`config.mk`:
```
export PLATFORM = asap7
export DESIGN_NAME = stage_sequencer
export DESIGN_NICKNAME = d
export VERILOG_FILES = /design/src/rtl/stage_sequencer.sv
export SDC_FILE = /design/constraint.sdc
export NUM_CORES = 1
export LEC_CHECK = 0
export BUFFER_PORTS_ARGS = -buffer_cell BUFx2_ASAP7_75t_R
export CAP_MARGIN = 10
export CORE_MARGIN = 1
export CORE_UTILIZATION = 59
export CORNER = WC
export CTS_CLUSTER_DIAMETER = 20
export CTS_CLUSTER_SIZE = 12
export DETAILED_ROUTE_END_ITERATION = 8
export PLACE_DENSITY_LB_ADDON = 0.3
export SYNTH_ARGS = -nofsm -noshare
export SYNTH_HDL_FRONTEND = slang
export SYNTH_SLANG_ARGS = --single-unit
```
`constraint.sdc`:
```
# times in ps, capacitances in fF
create_clock -name Clock -period 830 [get_ports Clock]
set_input_delay 83 -clock Clock [delete_from_list [all_inputs] [get_ports Clock]]
set_output_delay 83 -clock Clock [all_outputs]
set_load 1 [all_outputs]
```
`src/rtl/stage_sequencer.sv`:
```
// stage_sequencer -- parametrised multi-cycle instruction stage controller.
//
// Steps each instruction through NUM_STAGES stages. The fetch stage (always)
// and the memory stage (when the instruction accesses data memory) issue a bus
// request. Such a stage completes only once MEM_MFC is seen. A run/halt/
// single-step front end and a sticky fault state sit around the stage counter.
//
// Optional feature: define STAGE_SEQ_TIMEOUT_EN to add the memory watchdog.
// After TIMEOUT consecutive wait cycles without MEM_MFC, the sequencer faults
// with code 10. Without the macro, a wait lasts until MEM_MFC or MEM_ERROR.
//
// Ports:
//   Clock         in   rising-edge system clock
//   Reset         in   asynchronous active-high reset, clears all state
//   Run           in   level, free-run instructions
//   Step          in   pulse, starts one instruction while halted
//   Mem_Access    in   instruction accesses data memory (sampled in MEM_STAGE)
//   Mem_Write     in   1 = store, 0 = load (sampled with Mem_Access)
//   MEM_MFC       in   memory function complete
//   MEM_ERROR     in   address not assigned
//   Stage         out  current stage 1..NUM_STAGES, 0 when halted/faulted
//   Stage_Strobe  out  one-hot, bit k-1 high in the cycle stage k completes
//   MEM_r_w_z_z   out  bus command: 00 read, 01 write, 10 high impedance
//   Mem_Wait      out  request outstanding, MFC not yet seen
//   Fault         out  sticky fault flag
//   Fault_Code    out  01 MEM_ERROR, 10 timeout, 00 none
//   Instr_Count   out  retired instruction count (wraps)

module stage_sequencer #(
  parameter int NUM_STAGES  = 5,
  parameter int STAGE_W     = 3,
  parameter int FETCH_STAGE = 1,
  parameter int MEM_STAGE   = 4,
  parameter int TIMEOUT     = 15,
  parameter int COUNT_W     = 32
) (
  input  logic                  Clock,
  input  logic                  Reset,
  input  logic                  Run,
  input  logic                  Step,
  input  logic                  Mem_Access,
  input  logic                  Mem_Write,
  input  logic                  MEM_MFC,
  input  logic                  MEM_ERROR,
  output logic [STAGE_W-1:0]    Stage,
  output logic [NUM_STAGES-1:0] Stage_Strobe,
  output logic [1:0]            MEM_r_w_z_z,
  output logic                  Mem_Wait,
  output logic                  Fault,
  output logic [1:0]            Fault_Code,
  output logic [COUNT_W-1:0]    Instr_Count
);

  typedef enum logic [1:0] {
    S_HALT  = 2'd0,
    S_RUN   = 2'd1,
    S_WAIT  = 2'd2,
    S_FAULT = 2'd3
  } state_t;

  state_t               state_r, state_s;
  logic [STAGE_W-1:0]   stage_r, stage_s;
  logic                 step_req_r, step_req_s;
  logic                 req_write_r, req_write_s;
  logic                 mem_wait_r, mem_wait_s;
  logic                 fault_r, fault_s;
  logic [1:0]           fault_code_r, fault_code_s;
  logic [COUNT_W-1:0]   count_r, count_s;
  logic                 is_fetch_s, is_mem_s, req_s, err_s, done_s, last_s;
`ifdef STAGE_SEQ_TIMEOUT_EN
  logic [7:0]           wd_r, wd_s;
`endif

  // Reject parameter sets the stage counter or watchdog cannot represent.
  if (NUM_STAGES < 2 || NUM_STAGES > 7 || (1 << STAGE_W) <= NUM_STAGES ||
      FETCH_STAGE < 1 || FETCH_STAGE > NUM_STAGES ||
      MEM_STAGE < 1 || MEM_STAGE > NUM_STAGES ||
      TIMEOUT < 1 || TIMEOUT > 255 || COUNT_W < 1) begin : g_bad_params
    $error("stage_sequencer: illegal parameter set");
  end

  // A cycle is a bus request when running in fetch, or in the memory stage of
  // an accessing instruction, and throughout every wait cycle.
  assign is_fetch_s = (stage_r == STAGE_W'(FETCH_STAGE));
  assign is_mem_s   = (stage_r == STAGE_W'(MEM_STAGE)) && Mem_Access;
  assign req_s      = ((state_r == S_RUN) && (is_fetch_s || is_mem_s)) ||
                      (state_r == S_WAIT);
  // MEM_ERROR outranks MEM_MFC, so an erroring request never completes.
  assign err_s      = req_s && MEM_ERROR;
  assign done_s     = ((state_r == S_RUN) && !req_s) ||
                      (req_s && MEM_MFC && !MEM_ERROR);
  assign last_s     = done_s && (stage_r == STAGE_W'(NUM_STAGES));

  assign Stage       = stage_r;
  assign Mem_Wait    = mem_wait_r;
  assign Fault       = fault_r;
  assign Fault_Code  = fault_code_r;
  assign Instr_Count = count_r;

  // State register and registered outputs.
  always_ff @(posedge Clock or posedge Reset) begin
    if (Reset) begin
      state_r      <= S_HALT;
      stage_r      <= {STAGE_W{1'b0}};
      step_req_r   <= 1'b0;
      req_write_r  <= 1'b0;
      mem_wait_r   <= 1'b0;
      fault_r      <= 1'b0;
      fault_code_r <= 2'b00;
      count_r      <= {COUNT_W{1'b0}};
`ifdef STAGE_SEQ_TIMEOUT_EN
      wd_r         <= 8'd0;
`endif
    end else begin
      state_r      <= state_s;
      stage_r      <= stage_s;
      step_req_r   <= step_req_s;
      req_write_r  <= req_write_s;
      mem_wait_r   <= mem_wait_s;
      fault_r      <= fault_s;
      fault_code_r <= fault_code_s;
      count_r      <= count_s;
`ifdef STAGE_SEQ_TIMEOUT_EN
      wd_r         <= wd_s;
`endif
    end
  end

  // Next-state logic: stage advance, wait entry/exit, faults, retirement.
  always_comb begin
    state_s      = state_r;
    stage_s      = stage_r;
    step_req_s   = step_req_r;
    req_write_s  = req_write_r;
    mem_wait_s   = mem_wait_r;
    fault_s      = fault_r;
    fault_code_s = fault_code_r;
    count_s      = count_r;
`ifdef STAGE_SEQ_TIMEOUT_EN
    wd_s         = wd_r;
`endif
    case (state_r)
      S_HALT: begin
        if (Run || Step) begin
          state_s    = S_RUN;
          stage_s    = STAGE_W'(1'b1);
          // A Step start runs one instruction even if Run rises meanwhile.
          step_req_s = Step;
        end else begin
          state_s    = S_HALT;
        end
      end
      S_RUN, S_WAIT: begin
        if (err_s) begin
          state_s      = S_FAULT;
          stage_s      = {STAGE_W{1'b0}};
          step_req_s   = 1'b0;
          mem_wait_s   = 1'b0;
          fault_s      = 1'b1;
          fault_code_s = 2'b01;
        end else if (done_s) begin
          mem_wait_s = 1'b0;
          if (last_s) begin
            count_s = count_r + COUNT_W'(1'b1);
            if (Run && !step_req_r) begin
              state_s = S_RUN;
              stage_s = STAGE_W'(1'b1);
            end else begin
              state_s    = S_HALT;
              stage_s    = {STAGE_W{1'b0}};
              step_req_s = 1'b0;
            end
          end else begin
            state_s = S_RUN;
            stage_s = stage_r + STAGE_W'(1'b1);
          end
        end else if (state_r == S_RUN) begin
          // First request cycle without MFC: freeze the command and wait.
          state_s     = S_WAIT;
          mem_wait_s  = 1'b1;
          req_write_s = is_fetch_s ? 1'b0 : Mem_Write;
`ifdef STAGE_SEQ_TIMEOUT_EN
          wd_s        = 8'd0;
`endif
        end else begin
`ifdef STAGE_SEQ_TIMEOUT_EN
          // wd_r counts the wait cycles already spent without MFC.
          if (wd_r == 8'(TIMEOUT - 1)) begin
            state_s      = S_FAULT;
            stage_s      = {STAGE_W{1'b0}};
            step_req_s   = 1'b0;
            mem_wait_s   = 1'b0;
            fault_s      = 1'b1;
            fault_code_s = 2'b10;
          end else begin
            wd_s = wd_r + 8'd1;
          end
`else
          state_s = S_WAIT;
`endif
        end
      end
      S_FAULT: begin
        state_s = S_FAULT;
      end
      default: begin
        state_s = S_FAULT;
      end
    endcase
  end

  // Combinational outputs: completion strobe and bus command.
  always_comb begin
    Stage_Strobe = {NUM_STAGES{1'b0}};
    MEM_r_w_z_z  = 2'b10;
    if (done_s) begin
      Stage_Strobe = NUM_STAGES'(1'b1) << (stage_r - STAGE_W'(1'b1));
    end else begin
      Stage_Strobe = {NUM_STAGES{1'b0}};
    end
    case (state_r)
      S_RUN: begin
        if (is_fetch_s) begin
          MEM_r_w_z_z = 2'b00;
        end else if (is_mem_s) begin
          MEM_r_w_z_z = {1'b0, Mem_Write};
        end else begin
          MEM_r_w_z_z = 2'b10;
        end
      end
      S_WAIT:  MEM_r_w_z_z = {1'b0, req_write_r};
      default: MEM_r_w_z_z = 2'b10;
    endcase
  end

endmodule

```
Yosys cells after proc, flatten, opt, wreduce, memory -nomap -nowiden
Index checks and enable logic that the tools add are counted.

cells by class
  add/sub/neg operators = 3
  equal/unequal tests = 10
  shifts and indexed selects = 1
  mux-type cells = 26
  bitwise logic cells = 2
  reduce and logical (&&, ||, !) cells = 25

operator list
  kind                                                                   count
  32-bit by 1-bit adder with 32-bit output, second input constant        1
  1-bit two-way mux                                                      12
  3-bit two-way mux                                                      4
  2-bit two-way mux                                                      5
  3-bit inequality test, second input constant                           3
  1-bit logical AND                                                      8
  4-bit AND reduction                                                    2
  3-bit equality test, second input constant                             2
  2-bit case mux with 3 select lines                                     1
  3-bit case mux with 2 select lines                                     1
  5-bit two-way mux                                                      1
  5-bit AND reduction                                                    1
  1-bit by 3-bit << shifter with 5-bit output, first input constant      1
  2-bit equality test, second input constant                             2
  1-bit logical OR                                                       4
  2-bit case mux with 2 select lines                                     1
  2-bit AND reduction                                                    2
  3-bit by 1-bit adder with 3-bit output, second input constant          1
  3-bit by 1-bit equality test with 1-bit output, second input constant  1
  1-bit zero test                                                        3
  3-bit AND reduction                                                    1
  3-bit nonzero test                                                     1
  3-bit by 1-bit subtractor with 3-bit output, second input constant     1
  2-bit by 1-bit equality test with 1-bit output, second input constant  1
  other kinds (6)                                                        7

storage, ports and cells
  bits in registers = 41
  output and inout port bits = 46
  logic and storage cells = 74

Logic depth before layout (Yosys ltp)
Gate-level depths: netlist of run 1.

  depth after elaboration = 13
  gate-level depth with buffers = 10
  depth with buffers taken out = 6

Worst setup path after synthesis of run 1
OpenSTA, ideal clock, no wires.

  path kind = register to register
  start = register count_r[13], in the netlist Instr_Count[13]
  end = register count_r[31], in the netlist Instr_Count[31]
  setup time = 37.3 ps
  arrival time = 537.6 ps
  required time = 792.7 ps
  path slack = 255.1 ps
  stages on the path, launching flop included = 8
  buffers on the path = 1
  cells stage by stage = DFFASRHQNx1 -> OR4x2 -> OR5x1 -> OR4x1 -> OR4x1 -> BUFx6f -> OR5x1 -> XNOR2x1

between the ends
  cells in the longest elaborated chain, start to end = 1

ends and longest elaborated chain
  item                                      RTL line  RTL
  from (decl)                               68        logic [COUNT_W-1:0] count_r, count_s;
  from (signal assigned)                    110       count_r <= {COUNT_W{1'b0}};
  from (signal assigned)                    122       count_r <= count_s;
  32-bit by 1-bit adder with 32-bit output  164       count_s = count_r + COUNT_W'(1'b1);

No other way between the ends.
A chain may end at the register's enable or synchronous reset.

Final worst setup path of run 1
  start = register stage_r[0], in the netlist Stage[0]
  end = output port Stage_Strobe[2]

between the ends
  cells in the longest elaborated chain, start to end = 9
  elaborated cells on any way between the ends = 14
  those cells by class = add/sub (1); eq/ne (2); shift (1); mux (1); reduce/logical (9)

ends and longest elaborated chain
  item                                                  RTL line  RTL
  from (decl)                                           62        logic [STAGE_W-1:0] stage_r, stage_s;
  from (signal assigned)                                104       stage_r <= {STAGE_W{1'b0}};
  from (signal assigned)                                116       stage_r <= stage_s;
  3-bit equality test                                   85        assign is_mem_s = (stage_r == STAGE_W'(MEM_STAGE)) && Mem_Access;
  1-bit logical AND                                     85
  1-bit logical OR                                      86        assign req_s = ((state_r == S_RUN) && (is_fetch_s || is_mem_s)) ||
  1-bit logical AND                                     86
  1-bit logical OR                                      86
  1-bit zero test or 1-bit logical AND (tied branches)  90, 91
  1-bit logical AND (on tied branches)                  90, 91
  1-bit logical OR                                      90        assign done_s = ((state_r == S_RUN) && !req_s) ||
  5-bit two-way mux *                                   216       if (done_s) begin
  to (decl)                                             46        output logic [NUM_STAGES-1:0] Stage_Strobe,

Every way passes the cells marked *; elsewhere a longest branch is shown, timed or not.

==> results.sh, run 1 <==
export IMPL_diodes=0
export IMPL_ys_seq_area_share_pct=47.6
export IMPL_whs_ps=8.99
export IMPL_worst_pin_slew_ps=195
export IMPL_synth_area_leaders="DFFASRHQNx1 (48%), XNOR2x2 (12%), INVx1 (6.0%)"
export IMPL_status="finished clean"
export IMPL_worst_path_buf_inv=2
export IMPL_design_core_area_um2=53.9
export IMPL_cpPeakStageDelay_ps=146
export IMPL_synth_top_area_share_pct=47.6
export IMPL_die_area_um2=89.0
export IMPL_place_ws_ps=229
export IMPL_multiInputGateArea_um2=14.2
export IMPL_worst_slack_ps=207
export IMPL_slew_headroom_pct=38.9
export IMPL_vias=2282
export IMPL_maxCapViolations=0
export IMPL_rsz0062_at_grt="no"
export IMPL_endpoint_kind="primary output"
export IMPL_synth_ff_latch_count=41
export IMPL_report_final_slew_viol_count=0
export IMPL_critical_path_top_delay_family="flip-flops"
export IMPL_grtUsagem2_pct=17.4
export IMPL_grtUsagem3_pct=16.8
export IMPL_fin_tns_setup_ps=0
export IMPL_drc=0
export IMPL_overflow=0
export IMPL_grt_util_m4_pct=3.93
export IMPL_clkLatencyLatePin_ps=80
export IMPL_crit_chain="INVx1, AO22x1, OA222x2, OR2x2, AND4x1, BUFx2"
export IMPL_rows=27
export IMPL_first_pass_iters=3
export IMPL_critPathRequiredTime_ps=747
export IMPL_vdd_drop_max_mv=1.34
export IMPL_postPlaceCellArea_um2=39.0
export IMPL_gp_congestion=0.583
export IMPL_cts_resized=0
export IMPL_grt_start_max_net_pins=30
export IMPL_cts_setup_buffers=0
export IMPL_cts_root_buf="BUFx2"
export IMPL_fin_area_um2=39.7
export IMPL_p_leak_uw=0.420
export IMPL_grt_busiest_layer="M2"
export IMPL_numPortBuffers=52
export IMPL_fmaxAchievable_ghz=1.61
export IMPL_ant_nets=0
export IMPL_fill_cells=294
export IMPL_ys_types=30
export IMPL_wl_um=572
export IMPL_p_per_area_nw_per_um2=4110
export IMPL_numClockSinks=41
export IMPL_postSynthAreaPerCell_um2=0.147
export IMPL_ioPinCount=54
export IMPL_syn_to_final_growth_pct=21.6
export IMPL_cts_made_buffers=5
export IMPL_clk_pin_slew_ps=59
export IMPL_setup_viol=0
export IMPL_ff_latch_area_um2=15.5
export IMPL_finalCritPeriodShare_pct=75.0
export IMPL_grt_usage_pct=8.44
export IMPL_setup_worst_path_class="flip-flop to primary output"
export IMPL_netlist_top_cell_by_area="DFFASRHQNx1"
export IMPL_syn_cell_area_um2=32.6
export IMPL_drtIter0Drc=49
export IMPL_arrival_ps=540
export IMPL_die_y_um=9.44
export IMPL_drive_gt1_share_pct=37.1
export IMPL_yosysWarnings=1
export IMPL_critPathLaunchType="flip-flop"
export IMPL_hold_path_class="primary input to async pin"
export IMPL_wire_per_inst_um=1.56
export IMPL_grt_pass1_vias=2224
export IMPL_syn_inst=222
export IMPL_cp_slowest_cell="DFFASRHQNx1"
export IMPL_clock_path_buffers=2
export IMPL_finalClockSkew_ps=10.0
export IMPL_die_w_um=9.44
export IMPL_cts_hold_buf=0
export IMPL_critPathMaxFanout=9
export IMPL_vias_per_cell=6.22
export IMPL_finalCriticalPeriod_ps=623
export IMPL_finalHoldViolations=0
export IMPL_htreeDepth=2
export IMPL_dp_hpwl_um=457
export IMPL_grt_pass1_wl_um=970
export IMPL_cts_tree="done"
export IMPL_final_nets=320
export IMPL_start_util_pct=60.5
## report_power, final
group          internal, uW  total, uW  switching (uW)
registers              53.3       63.6            10.3
clock network          9.32       23.7            14.4
logic                  37.9       75.7            37.5
## per-layer routing
metal | up-vias | routed length (um)
M1 | 849 | -
M2 | 1231 | 186
M3 | 171 | 292
M4 | 31 | 67
M5 | 0 | 26
M6 | 0 | 0
M7 | - | 0
## path summary, 6_finish.rpt
kind	startpoint	endpoint	slack, ps	cells after the start
worst min register to register	req_write_r	req_write_r	84	1
worst max register to register	Instr_Count[12]	Instr_Count[31]	221	6
worst min-delay path	Reset	Stage[0]	9	2
max in group asynchronous	Reset	Instr_Count[5]	658	3
min in group Clock	Step	step_req_r	30	2
worst max-delay path	Stage[0]	Stage_Strobe[2]	207	6
## state kept, by name, indices dropped and copies added (netlist names)
signal / count
req_write_r: 1
state_r: 2
Mem_Wait: 1
Fault_Code: 1
Instr_Count: 32
step_req_r: 1
Stage: 3
## worst register-to-register path: cells and delay by family (launching register included)
family / cells / stage delay, ps
DFF: 1 / 126
and+or+nand+nor: 5 / 437
xor gates and xnor gates: 1 / 21
## cell usage in the layout (no fill, tap or decap), types with 3 or more instances in the layout
master,count
AO32x1,3
AND2x2,9
NOR2x1,10
XNOR2x1,3
OR4x1,8
OR3x1,16
OR2x2,6
NAND2x1,3
OR4x2,6
OA21x2,5
INVx1,44
DFFASRHQNx1,41
TIEHIx1,41
BUFx2,59
AND4x1,4
OR5x1,3
AO21x1,5
AND3x1,3
OAI21x1,8
XNOR2x2,25
## metrics by stage
stage	total power (uW)	utilization (%)	std cells
after floorplan	127	-	262
after global placement	139	72.3	359
after detailed placement	140	72.3	359
after CTS	163	73.6	367
after global routing	170	73.6	367
final	163	73.6	367
## cell usage after synthesis (all sizes together)
master	n
OA21	5
MAJ	1
AND2	9
OR3	16
AO221	1
AND3	3
XNOR2	28
BUF	10
OR2	6
AOI211	1
NAND2	3
AND4	4
NOR3	1
DFFASRHQN	41
AO22	1
OR4	14
OA222	1
TIEHI	1
INV	45
NOR2	10
TIELO	1
AO32	3
OR5	4
OAI21	8
AO21	5
## logic make-up (layout without fill, tap and decap cells)
kind of cell	Yosys count	after routing	synth area share (%)
flip-flops	41	41	47.6
other	2	42	0.268
AO/OA/AOI/OAI	25	25	8.76
AND/OR/NAND/NOR	70	70	20.5
XOR/XNOR	28	28	13.9
buffers and inverters	55	106	8.58
adder cells (fa/ha/maj)	1	1	0.402
## cell type report
type,count,share of cell area [%]
well taps,54,3.97
clock buffers,7,1.54
inverters,45,5.00
tie cells,42,4.63
flip-flops and latches,41,39.2
multi-input cells,124,35.8
clock inverters,1,0.184
repair buffers,53,9.74
Note: power is estimated with default switching activity, not from simulation.
==> inputs of run 2 (changes only) <==
--- a/config.mk
+++ b/config.mk
@@ -5,10 +5,11 @@
 export SDC_FILE = /design/constraint.sdc
 export NUM_CORES = 1
 export LEC_CHECK = 0
+export ABC_AREA = 1
 export BUFFER_PORTS_ARGS = -buffer_cell BUFx2_ASAP7_75t_R
 export CAP_MARGIN = 10
 export CORE_MARGIN = 1
-export CORE_UTILIZATION = 59
+export CORE_UTILIZATION = 52
 export CORNER = WC
 export CTS_CLUSTER_DIAMETER = 20
 export CTS_CLUSTER_SIZE = 12
==> constraint.sdc (replaced) <==
# times in ps, capacitances in fF
create_clock -name Clock -period 540 [get_ports Clock]
set_input_delay 54 -clock Clock [delete_from_list [all_inputs] [get_ports Clock]]
set_output_delay 54 -clock Clock [all_outputs]
set_load 1 [all_outputs]
==> run 2 against run 1 <==
Net effect: via count grew 18%; critical endpoint is now Stage_Strobe[3]; die area grew 31%; first-iteration DRC count shrank 51%; core utilization shrank 9.3 points; design area grew 22%.
==> results.sh, run 2 <==
export IMPL_status="finished clean"
export IMPL_drc=0
export IMPL_finalClockSkew_ps=10.1
export IMPL_overflow=0
export IMPL_whs_ps=11.3
export IMPL_cts_made_buffers=5
export IMPL_die_y_um=10.8
export IMPL_rsz0062_at_grt="yes"
export IMPL_numClockSinks=41
export IMPL_ant_nets=0
export IMPL_critPathRequiredTime_ps=486
export IMPL_switching_share_pct=30.4
export IMPL_largest_reg_flops=32
export IMPL_yosysMostFrequentCell="INVx1"
export IMPL_cts_hold_buf=0
export IMPL_dr_wl_m4_um=57
export IMPL_rows=32
export IMPL_diodes=0
export IMPL_fin_area_um2=48.6
export IMPL_postPlaceCellArea_um2=47.0
export IMPL_finalCriticalPeriod_ps=524
export IMPL_vias_per_cell=5.78
export IMPL_critPathLaunchType="flip-flop"
export IMPL_grt_pass1_wl_um=1160
export IMPL_design_core_area_um2=75.6
export IMPL_finalHoldViolations=0
export IMPL_postSynthAreaPerCell_um2=0.137
export IMPL_maxCapViolations=0
export IMPL_async_flop_share_pct=100
export IMPL_report_final_slew_viol_count=0
export IMPL_m3WireLength_um=362
export IMPL_syn_to_final_growth_pct=20.8
export IMPL_m2Wirelength_um=258
export IMPL_synth_commonest_cells="INVx1 (43), DFFASRHQNx1 (41), NAND2x1 (34)"
export IMPL_arrival_ps=470
export IMPL_final_nets=408
export IMPL_synth_ff_type="DFFASRHQNx1"
export IMPL_final_cells=465
export IMPL_cts_tree="done"
export IMPL_multiInputGateArea_um2=20.6
export IMPL_finalCritPeriodShare_pct=97.0
export IMPL_endpoint_kind="primary output"
export IMPL_p_int_uw=65.8
export IMPL_numPortBuffers=52
export IMPL_die_area_um2=116
export IMPL_ff_latch_area_um2=15.5
export IMPL_pwr_share_clk_pct=40.2
export IMPL_netlist_top_cell_by_area="DFFASRHQNx1"
export IMPL_clk_pin_slew_ps=62
export IMPL_wl_um=708
export IMPL_syn_cell_area_um2=40.2
export IMPL_p_leak_uw=0.580
export IMPL_drtIter0Drc=24
export IMPL_r2r_cells=10
export IMPL_setup_worst_path_class="flip-flop to primary output"
export IMPL_drive_gt1_share_pct=34.7
export IMPL_synth_top_area_share_pct=38.7
export IMPL_die_w_um=10.8
export IMPL_syn_inst=293
export IMPL_start_util_pct=53.2
export IMPL_seqPwrFrac_pct=51.3
export IMPL_synth_ff_latch_count=41
export IMPL_ioPinCount=54
export IMPL_gp_congestion=0.523
export IMPL_cts_root_buf="BUFx2"
export IMPL_first_pass_iters=4
export IMPL_setup_viol=0
export IMPL_worst_pin_slew_ps=202
export IMPL_wire_per_inst_um=1.52
export IMPL_final_cell_mix="BUFx2 (66), DFFASRHQNx1 (41), TIEHIx1 (41), INVx1 (41), NAND2x1 (34)"
export IMPL_htreeDepth=2
export IMPL_critPathMaxFanout=5
export IMPL_combPwrFrac_pct=8.5
export IMPL_fill_cells=429
export IMPL_vdd_drop_max_mv=0.895
export IMPL_ys_types=32
export IMPL_fmaxAchievable_ghz=1.91
export IMPL_totalPowerFinal_uw=95.3
export IMPL_synth_area_leaders="DFFASRHQNx1 (39%), XOR2x2 (9.6%), NAND2x1 (7.4%)"
export IMPL_vias=2689
export IMPL_p_per_area_nw_per_um2=1960
export IMPL_clock_path_buffers=2
export IMPL_switchingPower_uw=29.0
export IMPL_hold_path_class="primary input to async pin"
export IMPL_grt_start_max_net_pins=31
export IMPL_yosysWarnings=1
export IMPL_ys_seq_area_share_pct=38.7
export IMPL_grt_pass1_vias=2621
export IMPL_grt_usage_pct=7.85
export IMPL_slew_headroom_pct=36.9
export IMPL_clkLatencyLatePin_ps=82
export IMPL_dp_hpwl_um=565
export IMPL_final_common_cell="BUFx2"
export IMPL_dp_cells=448
-- run 2: through the flow --
stage / setup WS, ps / utilization, % / setup TNS [ps]
6_report: 16.4 / 64.3 / 0
5_1_grt: -1.94 / 64.3 / -1.94
4_1_cts: 2.43 / 64.2 / 0
3_5_place_dp: 33.3 / 62.2 / 0
3_3_place_gp: 42.7 / 62.2 / 0
2_1_floorplan: 77.7 / - / 0
-- run 2: worst paths after layout --
kind                                from         endpoint  slack [ps]
setup / recovery                Stage[0]  Stage_Strobe[3]          16
hold / removal                     Reset   Instr_Count[1]          11
setup reg to reg                Stage[0]  Instr_Count[13]          24
hold reg to reg            Fault_Code[0]    Fault_Code[0]          80
max in group asynchronous          Reset  Instr_Count[25]         378
min in group Clock             Mem_Write      req_write_r          12
-- run 2: logic make-up (layout without fill, tap and decap cells) --
group	count (synthesis)	in the layout	share of synthesized area, %
simple gates	122	122	30.6
flops	41	41	38.7
xor+xnor	26	26	10.4
compound gates	37	37	10.0
buf+inv	65	133	10.0
other cells	2	42	0.218
-- run 2: area by class of cell --
class                      count  area share, %
inverter                      58           5.97
multi-input combinational    185           42.3
clock inverter                 2          0.300
sequential                    41           32.0
timing repair buffer          67           10.6
tie                           42           3.78
tap                           64           3.84
clock buffer                   6           1.17
-- run 2: what timing repair did --
item,CTS,global route
setup buffers,9,1
pin swaps,4,3
endpoints found under the setup margin,4,5
gates resized for setup,1,1
-- run 2: power groups by stage --
| stage | Combinational [uW] | Sequential, uW | Clock [uW] |
|---|---|---|---|
| 6_report | 8.11 | 48.9 | 38.3 |
| 5_1_grt | 8.71 | 49.0 | 40.6 |
| 4_1_cts | 8.01 | 48.9 | 39.2 |
| 3_5_place_dp | 7.20 | 50.9 | 0 |
| 3_3_place_gp | 7.16 | 50.8 | 0 |
| 2_1_floorplan | 5.87 | 50.7 | 0 |
-- run 2: metal layers --
layer | track usage (%) | share of wire (%) | vias up
M1 | - | - | 1068
M2 | 16.4 | 36 | 1472
M3 | 16.5 | 51 | 114
M4 | 2.85 | 8.1 | 35
M5 | 2.63 | 4.2 | 0
M6 | 0 | 0 | 0
M7 | 0 | 0 | -
-- run 2: worst max-delay path, stage by stage, from the launching register on --
cell and delay, ps:
DFFASRHQNx1 104, BUFx6f 41, NAND2x1 29, NOR3x1 31
OAI21x1 30, BUFx3 38, AND2x2 36, AND4x2 49
BUFx2 29
